### config.mk
export PLATFORM = ihp-sg13g2
export DESIGN_NAME = cpu_sequencer
export DESIGN_NICKNAME = d
export VERILOG_FILES = /design/src/rtl/cpu_pkg.sv /design/src/rtl/cpu_decoder.sv /design/src/rtl/cpu_sequencer.sv
export SDC_FILE = /design/constraint.sdc
export NUM_CORES = 1
export LEC_CHECK = 0
export BUFFER_PORTS_ARGS = -buffer_cell sg13g2_buf_4
export CAP_MARGIN = 20
export CORE_MARGIN = 24
export CORE_UTILIZATION = 50
export DETAILED_ROUTE_END_ITERATION = 12
export HOLD_SLACK_MARGIN = 0.15
export PLACE_DENSITY = 0.76
export RECOVER_POWER = 25
export SKIP_CTS_REPAIR_TIMING = 1
export SLEW_MARGIN = 10
export SYNTH_ARGS = -nofsm -noshare
export SYNTH_HDL_FRONTEND = slang
export SYNTH_HIERARCHICAL = 1
export SYNTH_SLANG_ARGS = --single-unit
### constraint.sdc
create_clock -name clk_i -period 5.24 [get_ports clk_i]
set_input_delay 0.786 -clock clk_i [delete_from_list [all_inputs] [get_ports clk_i]]
set_output_delay 0.786 -clock clk_i [all_outputs]
set_load 0.1 [all_outputs]
### src/rtl/cpu_pkg.sv
// cpu_pkg: shared types and constants for the MiniMicro CPU sequencer.
//
// Contents:
//   INSTR_W and field positions/widths of the 28-bit instruction word
//     [27:23] opcode, [22:14] dest, [13:9] src1, [8:0] src2
//   op_e        - opcode enumeration (1..25, HLT = 25)
//   seq_state_e - sequencer FSM states
//   RESERVED_OP - true for opcodes with no defined behaviour (0, 26..31)
package cpu_pkg;

  localparam int INSTR_W  = 28;
  localparam int OP_W     = 5;
  localparam int OP_LSB   = 23;
  localparam int DEST_W   = 9;
  localparam int DEST_LSB = 14;
  localparam int SRC1_W   = 5;
  localparam int SRC1_LSB = 9;
  localparam int SRC2_W   = 9;
  localparam int SRC2_LSB = 0;

  // Width of every operand field presented to the datapath.
  localparam int FIELD_W  = 9;

  // Opcodes 1..18 are the ALU class; only ADDS has a fixed mnemonic here,
  // the rest are named by number.
  typedef enum logic [OP_W-1:0] {
    OP_ALU01 = 5'd1,
    OP_ALU02 = 5'd2,
    OP_ALU03 = 5'd3,
    OP_ALU04 = 5'd4,
    OP_ALU05 = 5'd5,
    OP_ADDS  = 5'd6,
    OP_ALU07 = 5'd7,
    OP_ALU08 = 5'd8,
    OP_ALU09 = 5'd9,
    OP_ALU10 = 5'd10,
    OP_ALU11 = 5'd11,
    OP_ALU12 = 5'd12,
    OP_ALU13 = 5'd13,
    OP_ALU14 = 5'd14,
    OP_ALU15 = 5'd15,
    OP_ALU16 = 5'd16,
    OP_ALU17 = 5'd17,
    OP_ALU18 = 5'd18,
    OP_NOP   = 5'd19,
    OP_LOADI = 5'd20,
    OP_STORE = 5'd21,
    OP_MOV   = 5'd22,
    OP_J     = 5'd23,
    OP_BEQ   = 5'd24,
    OP_HLT   = 5'd25
  } op_e;

  typedef enum logic [2:0] {
    S_IDLE,
    S_FETCH,
    S_DECODE,
    S_EXEC,
    S_WAIT,
    S_HALT
  } seq_state_e;

  // Opcode 0 and everything above HLT is reserved.
  function automatic logic RESERVED_OP(input logic [OP_W-1:0] op);
    return (op == 5'd0) || (op > OP_HLT);
  endfunction

endpackage

### src/rtl/cpu_decoder.sv
// cpu_decoder: purely combinational opcode classification.
//
// Ports:
//   opcode_i      in  5  opcode field of the current instruction
//   is_alu_o      out 1  ALU class (1..18)
//   needs_exec_o  out 1  instruction needs a datapath execute strobe
//                        (ALU, LOADI, STORE, MOV, BEQ)
//   is_jump_o     out 1  J
//   is_branch_o   out 1  BEQ
//   is_halt_o     out 1  HLT
//   is_illegal_o  out 1  reserved opcode
// An opcode with none of the control-flow/exec bits set is a NOP.
module cpu_decoder
  import cpu_pkg::*;
(
  input  logic [OP_W-1:0] opcode_i,
  output logic            is_alu_o,
  output logic            needs_exec_o,
  output logic            is_jump_o,
  output logic            is_branch_o,
  output logic            is_halt_o,
  output logic            is_illegal_o
);

  // Classification is a set of range/equality tests on the opcode.
  always_comb begin
    is_alu_o     = (opcode_i >= OP_ALU01) && (opcode_i <= OP_ALU18);
    is_jump_o    = (opcode_i == OP_J);
    is_branch_o  = (opcode_i == OP_BEQ);
    is_halt_o    = (opcode_i == OP_HLT);
    is_illegal_o = RESERVED_OP(opcode_i);
    needs_exec_o = is_alu_o
                || (opcode_i == OP_LOADI)
                || (opcode_i == OP_STORE)
                || (opcode_i == OP_MOV)
                || (opcode_i == OP_BEQ);
  end

endmodule

### src/rtl/cpu_sequencer.sv
// cpu_sequencer: fetch/decode/execute controller for the MiniMicro CPU.
//
// Fetches 28-bit words from instruction memory, registers the decoded
// fields towards the datapath, strobes execution and waits for completion,
// and resolves J / BEQ / HLT. Owns the program counter.
//
// Parameters: PC_W (<= 9), RESET_PC, TIMEOUT_CYC (watchdog build only).
// Ports:
//   clk_i, rst_i (async, active high), run_i (start, IDLE/HALT only)
//   imem_addr_o, imem_req_o, imem_valid_i, imem_data_i  - fetch interface
//   opcode_o, destination_o, source_1_o, source_2_o,
//   is_alu_flag_o, exec_en_o, exec_done_i, eq_flag_i    - datapath interface
//   pc_o, halted_o, illegal_o (sticky), timeout_o (sticky) - status
//
// Build option: define CPU_SEQ_TIMEOUT_EN to add the WAIT watchdog; without
// it WAIT stalls until exec_done_i and timeout_o is constant 0.
module cpu_sequencer
  import cpu_pkg::*;
#(
  parameter int unsigned PC_W        = 9,
  parameter int unsigned RESET_PC    = 0,
  parameter int unsigned TIMEOUT_CYC = 255
) (
  input  logic               clk_i,
  input  logic               rst_i,
  input  logic               run_i,
  output logic [PC_W-1:0]    imem_addr_o,
  output logic               imem_req_o,
  input  logic               imem_valid_i,
  input  logic [INSTR_W-1:0] imem_data_i,
  output logic [OP_W-1:0]    opcode_o,
  output logic [FIELD_W-1:0] destination_o,
  output logic [FIELD_W-1:0] source_1_o,
  output logic [FIELD_W-1:0] source_2_o,
  output logic               is_alu_flag_o,
  output logic               exec_en_o,
  input  logic               exec_done_i,
  input  logic               eq_flag_i,
  output logic [PC_W-1:0]    pc_o,
  output logic               halted_o,
  output logic               illegal_o,
  output logic               timeout_o
);

  localparam logic [PC_W-1:0] ResetPc = PC_W'(RESET_PC);

  seq_state_e         state_q, state_d;
  logic [PC_W-1:0]    pc_q, pc_d;
  logic [INSTR_W-1:0] instr_q, instr_d;
  logic [OP_W-1:0]    opcode_q, opcode_d;
  logic [FIELD_W-1:0] dest_q, dest_d;
  logic [FIELD_W-1:0] src1_q, src1_d;
  logic [FIELD_W-1:0] src2_q, src2_d;
  logic               isAlu_q, isAlu_d;
  logic               execEn_q, execEn_d;
  logic               illegal_q, illegal_d;

`ifdef CPU_SEQ_TIMEOUT_EN
  // Counter holds (WAIT cycle number - 1), so it never exceeds TIMEOUT_CYC-1.
  localparam int unsigned WaitCntW = (TIMEOUT_CYC > 1) ? $clog2(TIMEOUT_CYC) : 1;
  logic [WaitCntW-1:0] waitCnt_q, waitCnt_d;
  logic                timeout_q, timeout_d;
`endif

  logic decIsAlu, decNeedsExec, decIsJump, decIsBranch, decIsHalt, decIsIllegal;

  // The instruction register is stable from the end of FETCH until the next
  // fetch completes, so one decoder serves both DECODE and EXEC/WAIT.
  cpu_decoder uDecoder (
    .opcode_i     (instr_q[OP_LSB +: OP_W]),
    .is_alu_o     (decIsAlu),
    .needs_exec_o (decNeedsExec),
    .is_jump_o    (decIsJump),
    .is_branch_o  (decIsBranch),
    .is_halt_o    (decIsHalt),
    .is_illegal_o (decIsIllegal)
  );

  // Next-state logic. Every register holds by default; exec_en is the only
  // pulse and defaults low so it lasts exactly the EXEC cycle.
  always_comb begin
    state_d   = state_q;
    pc_d      = pc_q;
    instr_d   = instr_q;
    opcode_d  = opcode_q;
    dest_d    = dest_q;
    src1_d    = src1_q;
    src2_d    = src2_q;
    isAlu_d   = isAlu_q;
    execEn_d  = 1'b0;
    illegal_d = illegal_q;
`ifdef CPU_SEQ_TIMEOUT_EN
    waitCnt_d = waitCnt_q;
    timeout_d = timeout_q;
`endif

    unique case (state_q)
      S_IDLE: begin
        if (run_i) begin
          state_d = S_FETCH;
        end
      end

      S_FETCH: begin
        if (imem_valid_i) begin
          instr_d = imem_data_i;
          state_d = S_DECODE;
        end
      end

      // Fields are registered here and the strobe is armed so that it is
      // visible during EXEC.
      S_DECODE: begin
        opcode_d = instr_q[OP_LSB +: OP_W];
        dest_d   = instr_q[DEST_LSB +: DEST_W];
        src1_d   = FIELD_W'(instr_q[SRC1_LSB +: SRC1_W]);
        src2_d   = instr_q[SRC2_LSB +: SRC2_W];
        isAlu_d  = decIsAlu;
        execEn_d = decNeedsExec;
        state_d  = S_EXEC;
      end

      S_EXEC: begin
        if (decIsIllegal) begin
          illegal_d = 1'b1;
          state_d   = S_HALT;
        end else if (decIsHalt) begin
          state_d = S_HALT;
        end else if (decIsJump) begin
          pc_d    = dest_q[PC_W-1:0];
          state_d = S_FETCH;
        end else if (decNeedsExec) begin
`ifdef CPU_SEQ_TIMEOUT_EN
          waitCnt_d = '0;
`endif
          state_d = S_WAIT;
        end else begin
          pc_d    = pc_q + PC_W'(1);
          state_d = S_FETCH;
        end
      end

      // Completion wins over the watchdog in the last allowed cycle.
      S_WAIT: begin
        if (exec_done_i) begin
          if (decIsBranch && eq_flag_i) begin
            pc_d = dest_q[PC_W-1:0];
          end else begin
            pc_d = pc_q + PC_W'(1);
          end
          state_d = S_FETCH;
        end
`ifdef CPU_SEQ_TIMEOUT_EN
        else if (waitCnt_q == WaitCntW'(TIMEOUT_CYC - 1)) begin
          timeout_d = 1'b1;
          state_d   = S_HALT;
        end else begin
          waitCnt_d = waitCnt_q + WaitCntW'(1);
        end
`endif
      end

      S_HALT: begin
        if (run_i) begin
          pc_d      = ResetPc;
          illegal_d = 1'b0;
`ifdef CPU_SEQ_TIMEOUT_EN
          timeout_d = 1'b0;
`endif
          state_d   = S_FETCH;
        end
      end

      default: begin
        state_d = S_IDLE;
      end
    endcase
  end

  // State and datapath-facing registers; reset abandons any fetch/execute.
  always_ff @(posedge clk_i or posedge rst_i) begin
    if (rst_i) begin
      state_q   <= S_IDLE;
      pc_q      <= ResetPc;
      instr_q   <= '0;
      opcode_q  <= '0;
      dest_q    <= '0;
      src1_q    <= '0;
      src2_q    <= '0;
      isAlu_q   <= 1'b0;
      execEn_q  <= 1'b0;
      illegal_q <= 1'b0;
    end else begin
      state_q   <= state_d;
      pc_q      <= pc_d;
      instr_q   <= instr_d;
      opcode_q  <= opcode_d;
      dest_q    <= dest_d;
      src1_q    <= src1_d;
      src2_q    <= src2_d;
      isAlu_q   <= isAlu_d;
      execEn_q  <= execEn_d;
      illegal_q <= illegal_d;
    end
  end

`ifdef CPU_SEQ_TIMEOUT_EN
  // Watchdog counter and sticky timeout flag.
  always_ff @(posedge clk_i or posedge rst_i) begin
    if (rst_i) begin
      waitCnt_q <= '0;
      timeout_q <= 1'b0;
    end else begin
      waitCnt_q <= waitCnt_d;
      timeout_q <= timeout_d;
    end
  end

  assign timeout_o = timeout_q;
`else
  assign timeout_o = 1'b0;
`endif

  assign imem_addr_o   = pc_q;
  assign pc_o          = pc_q;
  assign imem_req_o    = (state_q == S_FETCH);
  assign halted_o      = (state_q == S_HALT);
  assign opcode_o      = opcode_q;
  assign destination_o = dest_q;
  assign source_1_o    = src1_q;
  assign source_2_o    = src2_q;
  assign is_alu_flag_o = isAlu_q;
  assign exec_en_o     = execEn_q;
  assign illegal_o     = illegal_q;

endmodule

### Word level (Yosys, flattened, before mapping)

Cells that the tools add are included.

* memory bits (writable): 0
* ROM bits: 0
* memories kept: 0
* latch bits: 0
* output and inout port bits: 56
* bits of input ports: 34
* word-level logic and storage cells: 69
* register bits: 71

* reductions and logical operators: 16
* shifts and indexed selects: 0
* add/subtract/negate cells: 1
* multiply operators: 0
* bitwise operators: 0
* divide/modulo/power cells: 0
* multiplexer cells: 20
* eq/ne operators: 19
* magnitude comparators: 3

Operators by type and width (count)
* 2-to-1 mux 9 bit: 7
* == test 5 bit, second input constant: 6
* one-hot mux 9 bit (3 select lines): 1
* 2-to-1 mux 3 bit: 7
* one-hot mux 3 bit (5 select lines): 1
* inequality test 2 bit, second input constant: 5
* adder 9 x 1 -> 9 bit, second input constant: 1
* == test 3 x 2 -> 1 bit, second input constant: 2
* == test 3 bit, second input constant: 2
* AND reduction 3 bit: 2
* AND reduction 6 bit: 1
* greater-or-equal comparator 5 x 1 -> 1 bit, second input constant: 1
* greater-than comparator 5 bit, second input constant: 1
* less-or-equal comparator 5 bit, second input constant: 1
* zero test 5 bit: 1
* logical OR 1 bit: 5
* inequality test 2 x 1 -> 1 bit, second input constant: 2
* == test 3 x 1 -> 1 bit, second input constant: 1
* zero test 3 bit: 1
* 2-to-1 mux 1 bit: 3
* inequality test 3 bit, second input constant: 1
* nonzero test 3 bit: 1
* logical AND 1 bit: 2
* one-hot mux 1 bit (2 select lines): 1
* 3 further kinds: 3

### Depth between registers and ports, before layout

Gate-level depths: netlist of the first run.

* depth in word-level cells: 11
* gate-level depth with buffers: 10
* depth with buffers taken out: 8

### Hierarchy

Netlist of the first run, hierarchy kept.

Modules (own cells, without submodules)
* cpu_sequencer: area each 5728.0 µm², cells each 249, sequential area each 3478.2 µm², times used 1
* cpu_decoder: area each 176.0 µm², cells each 17, sequential area each 0.0 µm², times used 1

### Worst setup path before layout of the first run

Ideal clock, no wire load.

* kind: reg-to-output
* start point: register state_q[0]
* end point: output imem_req_o
* required time: 4.454 ns
* arrival: 0.986 ns
* path buffers: 0
* stages on the path, launching flop included: 3
* slack: 3.468 ns
* path through: dfrbpq_1 > nor2b_1 > nor2b_1

* cells in the longest elaborated chain, start to end: 1

RTL lines
* start: declaration: RTL line cpu_sequencer.sv:47 `seq_state_e state_q, state_d;`
* start signal: assignment: RTL line cpu_sequencer.sv:194 `state_q <= state_d;`
* == test 3 x 1 -> 1 bit: RTL line cpu_sequencer.sv:226 `assign imem_req_o = (state_q == S_FETCH);`
* end: declaration: RTL line cpu_sequencer.sv:28 `output logic imem_req_o,`

Every way passes these cells.

### Worst setup path in the final report of the first run

Ends and elaborated chain as after synthesis.

==> results of run 1 <==
==> power groups by stage <==
stage,registers (mW),clock network (mW),logic [mW]
after floorplan,1.65,0,0.514
after global placement,1.23,0,1.19
after detailed placement,1.23,0,1.20
after CTS,1.23,0.383,1.20
after global routing,1.25,0.406,1.25
final,1.22,0.376,1.19
==> state kept, by name (all words and copies together), names as in the netlist <==
signal         count
source_2_o         9
opcode_o           5
state_q            3
illegal_o          1
instr_q           28
exec_en_o          1
imem_addr_o        9
destination_o      9
is_alu_flag_o      1
source_1_o         5
==> layout make-up <==
cell class	count	area (sq um)
Timing Repair Buffer	111	1410
Tie cell	5	36.3
Clock buffer	17	392
Inverter	3	16.3
Clock inverter	9	49.0
Multi-Input combinational cell	163	2040
Fill cell	555	4060
Sequential cell	71	3480
==> tightest hold or removal path, cell delays in order (launching register included) <==
cell and delay (ns):
dfrbpq_1 0.19, a21oi_1 0.05, nor2_1 0.04
==> placed cells by master (no fill, tap or decap), types with 6 or more instances in the layout <==
cell      instances
nor2b_1          10
dfrbpq_1         71
mux2_1           58
nor2_1           13
nand2_1           9
and2_1            7
inv_1            12
a21oi_1          12
buf_8            16
nand3_1           6
buf_4            83
o21ai_1          22
buf_1            28
==> stage by stage <==
step / hold slack (ns) / total power [mW] / cells
6_report: 0.310 / 2.79 / 379
5_1_grt: 0.327 / 2.91 / 379
4_1_cts: 0.311 / 2.81 / 379
3_5_place_dp: 0.302 / 2.43 / 353
3_3_place_gp: 0.297 / 2.42 / 353
2_1_floorplan: 0.299 / 2.17 / 270
==> worst paths after layout <==
check / endpoint / slack [ns] / cells past startpoint
max: imem_req_o / 3.40 / 3
min: illegal_o$_DFFE_PP0P_ / 0.31 / 2
max reg2reg: imem_addr_o[1]$_DFFE_PP0P_ / 3.50 / 11
min reg2reg: illegal_o$_DFFE_PP0P_ / 0.31 / 2
max in group asynchronous: source_2_o[6]$_DFFE_PP0P_ / 3.46 / 6
min in group asynchronous: instr_q[21]$_DFFE_PP0P_ / 0.94 / 2
==> per-layer routing <==
| layer | GRT usage [%] | routed length (um) | up-vias | part of all wire (%) |
|---|---|---|---|---|
| Metal5 | 0 | 0 | - | 0 |
| Metal3 | 9.51 | 4640 | 47 | 44 |
| Metal1 | - | - | 1183 | - |
| Metal4 | 0 | 238 | 0 | 2.3 |
| Metal2 | 15.4 | 5540 | 937 | 53 |
==> logic make-up after synthesis <==
| logic type | Yosys count | share of synthesized area (%) |
|---|---|---|
| AO/OA/AOI/OAI | 38 | 6.11 |
| buffers and inverters | 31 | 6.24 |
| flip-flops | 71 | 58.9 |
| multiplexers | 60 | 18.5 |
| other | 1 | 0.123 |
| AND/OR/NAND/NOR | 65 | 10.1 |
==> reports/metrics.cfg, run 1 <==
[outcome]
status=finished with violations
violations=fanout limit

[finish]
drive_gt1_share_pct=28.0
fin_nets=406
final_core_util_pct=64.6
diodes=0
area_growth_syn_to_layout_pct=25.7
design_area_sq_mm=0.00742

[synthesis]
synthFlopType=dfrbpq_1
synth.distinct_cells=33
yosys_register_bits=71
synth_top_area_share_pct=58.9
synth-seq-area-share_pct=58.9
synthCells=266
synthesis.area_sq_mm=0.00590
synth_top_cell_by_area=dfrbpq_1
ys_top_cells_by_area=dfrbpq_1 (59%), mux2_1 (18%), o21ai_1 (3.4%)
syn_avg_cell_area_sq_um=22.2
netlist_top_cells_count=dfrbpq_1 (71), mux2_1 (58), o21ai_1 (22)
yosysWarnings=4
synth_most_common_cell=dfrbpq_1

[power]
power.density_mw_per_mm2=375
p_seq_share_pct=43.8
p_comb_share_pct=42.7
max-vdd-ir-drop_uv=2610
clockPowerShare_pct=13.5
p_sw_mw=1.05
power.leakage_nw=313
p_int_mw=1.74
netSwitchingFraction_pct=37.6

[worst_setup_path]
cpMaxStageDelayCell=dfrbpq_1
critPathKind=flop to primary output
required_ns=4.45
end_kind=primary output
crit_path_frequent_cell=nor2b_1
path_buf_inv=1
critPathLaunchType=flop
path_delay_family=simple AND/OR/NAND/NOR gates
path_cells=nor2b_1 -> nor2b_1 -> buf_4
crit_fanout=5
startpoint=state_q[0]$_DFFE_PP0P_
arrival_ns=1.06
r2r_start=instr_q[26]$_DFFE_PP0P_
cp_slowest_stage_delay_ns=0.22

[timing]
hold_viol=0
rsz0062_at_grt=no
finalSetupTns_ns=0
max_freq_mhz=542
post-route-period-util_pct=35.2
drv_slew=0
setup_slack_ns=3.40
slew_headroom_pct=85.3
finalClockSkew_ns=0.00361
period_minus_slack_ns=1.84
finalSetupViolCount=0
worst_pin_slew_ns=0.368
drv_fanout=1

[place]
gp_congestion=0.497
pre_cts_ws_ns=3.25
place.port_buffers=84
hpwl_mm=8.38
placed_area_sq_mm=0.00700

[global_route]
grt_pass1_vias=2332
grt_pass1_wl_mm=16.0
track_usage_pct=6.05
grt-ovfl-total=0
grt_max_degree=17
antenna_found_initial=0

[detailed_routing]
routed_wl_mm=10.4
wl_per_cell_um=27.5
viasPerCell=5.72
vias=2167
antenna_left=0
first_iter_violations=118
drt-pass1-iter-count=4
drcViolationCount=0

[min_path]
worstHoldStart=illegal_o$_DFFE_PP0P_
min_path_type=flop to flop

[floorplanning]
pin_count=90
die_y_um=157
nWellTaps=0
dieWidth_um=157
fp.coreArea_sq_mm=0.0115
start_util_pct=51.4
dieArea_sq_mm=0.0245
fp-row-count=28

[job]
max_cap_violations=0

[clock_tree]
cts.reportedPaths.clkPinSlew_ns=0.03
cts.root.buffer_cell=buf_4
cts_tree=done
cts_htree_levels=4
cts_sinks=71
numCtsBuffers=17
cts_max_path_buffers=2
clock_latency_ns=0.33

Power figures use the tool's default switching activity.
==> run 2: changes to the inputs <==
- clock period: 5.24 -> 1.7 ns (I/O delays scaled with it)
==> run 2 against run 1 <==
  * The run still ends with fanout limit unresolved
  * Clock skew shrank 0.0011 ns
  * Combinational power grew to 3.1 times the previous value
  * Count of clock-buffer cells in the layout is the same
  * First-iteration DRC count grew 86%
  * Via count grew 7.4%
  * Final cell count grew 9.0%
==> reports/metrics.cfg, run 2 (synthesis gave the netlist of run 1 again) <==
[outcome]
status=finished with violations  ; unchanged
violations=fanout limit  ; unchanged

[timing]
slew_headroom_pct=91.2  ; was 85.3%
worst_pin_slew_ns=0.220  ; was 0.368 ns
finalClockSkew_ns=0.00249  ; was 0.00361 ns
max_freq_mhz=663
finalSetupTns_ns=0  ; unchanged
rsz0062_at_grt=no  ; unchanged
post-route-period-util_pct=88.7
drv_slew=0  ; unchanged
setup_slack_ns=0.192  ; was 3.40 ns
drv_fanout=1  ; unchanged
finalSetupViolCount=0  ; unchanged
hold_viol=0  ; unchanged
period_minus_slack_ns=1.51

[clock_tree]
cts_htree_levels=4  ; unchanged
cts.root.buffer_cell=buf_4  ; unchanged
numCtsBuffers=17  ; unchanged
cts_sinks=71  ; unchanged
cts_max_path_buffers=2  ; unchanged
cts.reportedPaths.clkPinSlew_ns=0.03  ; about the same
clock_latency_ns=0.33  ; about the same
cts_tree=done  ; unchanged

[global_route]
grt_pass1_vias=2336  ; was 2332
antenna_found_initial=0  ; unchanged
grt-ovfl-total=0  ; unchanged
grt_pass1_wl_mm=16.4  ; was 16.0 mm
grt_max_degree=17  ; unchanged
track_usage_pct=6.19  ; was 6.05%

[place]
pre_cts_ws_ns=0.189  ; was 3.25 ns
place.port_buffers=84  ; unchanged
hpwl_mm=8.53  ; was 8.38 mm
gp_congestion=0.508  ; was 0.497

[min_path]
min_to=illegal_o$_DFFE_PP0P_  ; unchanged
min_path_type=input pin to flop  ; was flop to flop
worstHoldStart=run_i  ; was illegal_o$_DFFE_PP0P_
hold_path_depth=4  ; was 2

[finish]
regMostFlops=instr_q  ; unchanged
diodes=0  ; unchanged
mostFrequentLayoutCells=buf_4 (84), dfrbpq_1 (71), mux2_1 (58)  ; was buf_4 (83), dfrbpq_1 (71), mux2_1 (58)
fin_nets=440  ; was 406
area_growth_syn_to_layout_pct=34.7  ; was 25.7%
drive_gt1_share_pct=27.4  ; was 28.0%
largest_reg_flops=28  ; unchanged
layout_commonest_cell=buf_4  ; unchanged

[floorplanning]
nWellTaps=0  ; unchanged
start_util_pct=51.4  ; unchanged
dieWidth_um=157  ; unchanged
fp.coreArea_sq_mm=0.0115  ; unchanged
pin_count=90  ; unchanged
dieArea_sq_mm=0.0245  ; unchanged
fp-row-count=28  ; unchanged
die_y_um=157  ; unchanged

[detailed_routing]
wl_per_cell_um=26.8  ; was 27.5 um
antenna_left=0  ; unchanged
first_iter_violations=219  ; was 118
routed_wl_mm=11.1  ; was 10.4 mm
drt-pass1-iter-count=4  ; unchanged
viasPerCell=5.63  ; was 5.72
vias=2327  ; was 2167
drcViolationCount=0  ; unchanged

[worst_setup_path]
r2r-end=imem_addr_o[1]$_DFFE_PP0P_  ; unchanged
arrival_ns=1.72  ; was 1.06 ns
rrSetupSlack_ns=0.19  ; was 3.50 ns
end_kind=flop  ; was primary output
r2r_start=instr_q[27]$_DFFE_PP0P_  ; was instr_q[26]$_DFFE_PP0P_
critPathKind=flop to flop  ; was flop to primary output
critPathLaunchType=flop  ; unchanged
r2r_cells=10  ; was 11
crit_fanout=8  ; was 5
required_ns=1.91  ; was 4.45 ns

[power]
max-vdd-ir-drop_uv=11900  ; was 2610 uV
power.leakage_nw=293  ; was 313 nW
power.density_mw_per_mm2=1090  ; was 375 mW/mm^2

[job]
max_cap_violations=0  ; unchanged

run 2: final cells by class:
class | count | area [sq um]
timing repair buffer | 145 | 1930
clock buffer | 17 | 392
fill | 516 | 3530
inverter | 3 | 16.3
clock inverter | 9 | 49.0
multi-input combinational | 163 | 2050
tie | 5 | 36.3
sequential | 71 | 3480
run 2: report_power, final:
part / switching, mW / internal, mW
Combinational: 2.41 / 1.33
Clock: 0.436 / 0.723
Sequential: 0.417 / 3.37
Total: 3.26 / 5.42
run 2: worst max-delay path by stage:
stage / from / end / slack (ns) / cells after the start
2_1_floorplan: state_q[0]$_DFFE_PP0P_ / instr_q[26]$_DFFE_PP0P_ / 0.01 / 6
3_3_place_gp: instr_q[27]$_DFFE_PP0P_ / imem_addr_o[1]$_DFFE_PP0P_ / 0.28 / 10
3_5_place_dp: instr_q[27]$_DFFE_PP0P_ / imem_addr_o[1]$_DFFE_PP0P_ / 0.19 / 10
4_1_cts: instr_q[27]$_DFFE_PP0P_ / imem_addr_o[1]$_DFFE_PP0P_ / 0.18 / 10
5_1_grt: instr_q[26]$_DFFE_PP0P_ / imem_addr_o[1]$_DFFE_PP0P_ / 0.02 / 11
6_report: instr_q[27]$_DFFE_PP0P_ / imem_addr_o[1]$_DFFE_PP0P_ / 0.19 / 10
run 2: per-layer routing:
metal	wire (um)	GRT usage [%]
Metal3	4750	9.64
Metal4	241	0
Metal5	0	0
Metal2	6060	15.8
run 2: per-stage QoR:
step                      instances  hold slack, ns  power, mW  cell area, sq um  util (%)
after floorplan                 270           0.299       6.68              5930         -
after global routing            413           0.229       9.06              7950      69.3
after CTS                       384           0.103       8.71              7480      65.2
after detailed placement        358           0.303       7.53              7040      61.3
after global placement          358           0.307       7.46              7040      61.3
final                           413           0.217       8.68              7950      69.3
run 2: critical path: stages, from the launching register on:
cell and delay, ns:
dfrbpq_1 0.27, nor3_2 0.09, and2_2 0.11, or2_1 0.12
nor2_1 0.09, nor2b_1 0.15, a22oi_1 0.16, buf_2 0.15
buf_1 0.10, o21ai_1 0.10, o21ai_1 0.05
==> run 3: changes to the inputs <==
- clock period: 1.7 -> 1.6 ns (I/O delays scaled with it)
==> run 3 against run 2 <==
  * The run still ends with fanout limit unresolved
  * Total power up 6.8%
  * Via count down 1.8%
  * Critical path depth down 1
  * Final cell count up 0.73%
  * Combinational power up 7.2%
  * Register-to-register slack worse by 0.03 ns
  * Count of clock-buffer cells in the layout unchanged
  * First-iteration DRC count down 32%
==> reports/metrics.cfg, run 3 (synthesis gave the netlist of run 1 again) <==
[worst_setup_path]
arrival_ns=1.64  ; was 1.72 ns
crit_fanout=8  ; unchanged
cp_slowest_stage_delay_ns=0.28  ; was 0.27 ns
path_cells=nor3_2 -> and2_2 -> or2_1 -> nor2_1 -> nor2b_1 -> a22oi_1 -> buf_2 -> buf_1 -> o21ai_1  ; was nor3_2 -> and2_2 -> or2_1 -> nor2_1 -> nor2b_1 -> a22oi_1 -> buf_2 -> buf_1 -> o21ai_1 -> o21ai_1
required_ns=1.80  ; was 1.91 ns
cpMaxStageDelayCell=dfrbpq_1  ; unchanged
end_kind=flop  ; unchanged
critPathKind=flop to flop  ; unchanged
critPathLaunchType=flop  ; unchanged

[finish]
stdcell_count=416  ; was 413
design_area_sq_mm=0.00802  ; was 0.00795 sq mm
mostFrequentLayoutCells=buf_4 (85), dfrbpq_1 (69), mux2_1 (58)  ; was buf_4 (84), dfrbpq_1 (71), mux2_1 (58)
fin_nets=443  ; was 440
drive_gt1_share_pct=29.3  ; was 27.4%
layout_commonest_cell=buf_4  ; unchanged
regMostFlops=instr_q  ; unchanged
regArea_sq_mm=0.00348  ; about the same
area_growth_syn_to_layout_pct=35.8  ; was 34.7%
fillers=513  ; was 516
largest_reg_flops=28  ; unchanged
diodes=0  ; unchanged
multi_input_area_sq_mm=0.00207  ; was 0.00205 sq mm

[power]
power.density_mw_per_mm2=1160  ; was 1090 mW/mm^2
max-vdd-ir-drop_uv=24800  ; was 11900 uV
power.leakage_nw=291  ; was 293 nW
power_mw=9.27  ; was 8.68 mW

[global_route]
track_usage_pct=6.15  ; was 6.19%
grt-ovfl-total=0  ; unchanged
grt_pass1_vias=2349  ; was 2336
grt_max_degree=17  ; unchanged
grt_pass1_wl_mm=16.2  ; was 16.4 mm
antenna_found_initial=0  ; unchanged

[timing]
drv_slew=0  ; unchanged
slew_headroom_pct=89.3  ; was 91.2%
worst_pin_slew_ns=0.267  ; was 0.220 ns
finalSetupTns_ns=0  ; unchanged
rsz0062_at_grt=no  ; unchanged
post-route-period-util_pct=89.9  ; was 88.7%
finalClockSkew_ns=0.00616  ; was 0.00249 ns
drv_fanout=1  ; unchanged
hold_viol=0  ; unchanged
period_minus_slack_ns=1.44  ; was 1.51 ns
max_freq_mhz=695  ; was 663 MHz
finalSetupViolCount=0  ; unchanged

[floorplanning]
dieWidth_um=157  ; unchanged
nWellTaps=0  ; unchanged
start_util_pct=51.4  ; unchanged
dieArea_sq_mm=0.0245  ; unchanged
die_y_um=157  ; unchanged
fp.coreArea_sq_mm=0.0115  ; unchanged
pin_count=90  ; unchanged
fp-row-count=28  ; unchanged

[detailed_routing]
antenna_left=0  ; unchanged
routed_wl_mm=11.2  ; was 11.1 mm
first_iter_violations=148  ; was 219
viasPerCell=5.50  ; was 5.63
drt-pass1-iter-count=4  ; unchanged
drcViolationCount=0  ; unchanged
vias=2286  ; was 2327
wl_per_cell_um=27.0  ; was 26.8 um

[clock_tree]
cts_htree_levels=4  ; unchanged
cts_tree=done  ; unchanged
clock_latency_ns=0.33  ; about the same
cts.root.buffer_cell=buf_4  ; unchanged
cts.reportedPaths.clkPinSlew_ns=0.03  ; about the same
numCtsBuffers=17  ; unchanged
cts_sinks=71  ; unchanged
cts_max_path_buffers=2  ; unchanged

[outcome]
status=finished with violations  ; unchanged
violations=fanout limit  ; unchanged

[place]
hpwl_mm=8.46  ; was 8.53 mm
dpl.cell_count=359  ; was 358
gp_congestion=0.497  ; was 0.508
place.port_buffers=84  ; unchanged
placed_area_sq_mm=0.00708  ; was 0.00704 sq mm

[min_path]
min_path_type=input pin to flop  ; unchanged

[job]
max_cap_violations=0  ; unchanged

==> run 3: stage by stage <==
stage	util, %	setup slack (ns)	hold slack, ns
6_report	69.8	0.161	0.182
5_1_grt	69.8	0.00135	0.165
4_1_cts	65.5	0.147	0.0812
3_5_place_dp	61.7	0.167	0.303
3_3_place_gp	61.7	0.222	0.304
2_1_floorplan	-	0.241	0.299
==> run 3: worst max-delay path, delay by kind of cell (launching register included) <==
family / cells / cell delay, ns
compound gates: 2 / 0.25
simple gates: 5 / 0.53
buf+inv: 2 / 0.24
flops: 1 / 0.28
==> run 3: cell type report <==
cell class | instances | area share (%)
tie | 5 | 0.452
sequential | 71 | 43.4
clock inverter | 9 | 0.611
timing repair buffer | 148 | 24.6
inverter | 3 | 0.204
multi-input combinational | 163 | 25.8
clock buffer | 17 | 4.89
==> run 3: path summary, 6_finish.rpt <==
kind / from / to / slack (ns) / cells past startpoint
worst max-delay path: instr_q[23]$_DFFE_PP0P_ / imem_addr_o[4]$_DFFE_PP0P_ / 0.16 / 9
worst min-delay path: run_i / illegal_o$_DFFE_PP0P_ / 0.18 / 4
worst max register to register: instr_q[23]$_DFFE_PP0P_ / imem_addr_o[4]$_DFFE_PP0P_ / 0.16 / 9
worst min register to register: illegal_o$_DFFE_PP0P_ / illegal_o$_DFFE_PP0P_ / 0.31 / 2
max in group asynchronous: rst_i / imem_addr_o[0]$_DFFE_PP0P_ / 0.36 / 5
min in group asynchronous: rst_i / instr_q[0]$_DFFE_PP0P_ / 0.72 / 3
==> run 3: power by group <==
part	internal (mW)	switching [mW]	total (mW)
Combinational	1.43	2.58	4.01
Clock	0.769	0.472	1.24
Sequential	3.58	0.443	4.03
Total	5.78	3.49	9.27
==> run 3: metal layers <==
layer	wire length [um]	track usage (%)	up-vias
Metal5	0	0	-
Metal4	168	0.0562	0
Metal3	4650	9.52	31
Metal2	6420	15.7	989
Metal1	-	-	1266
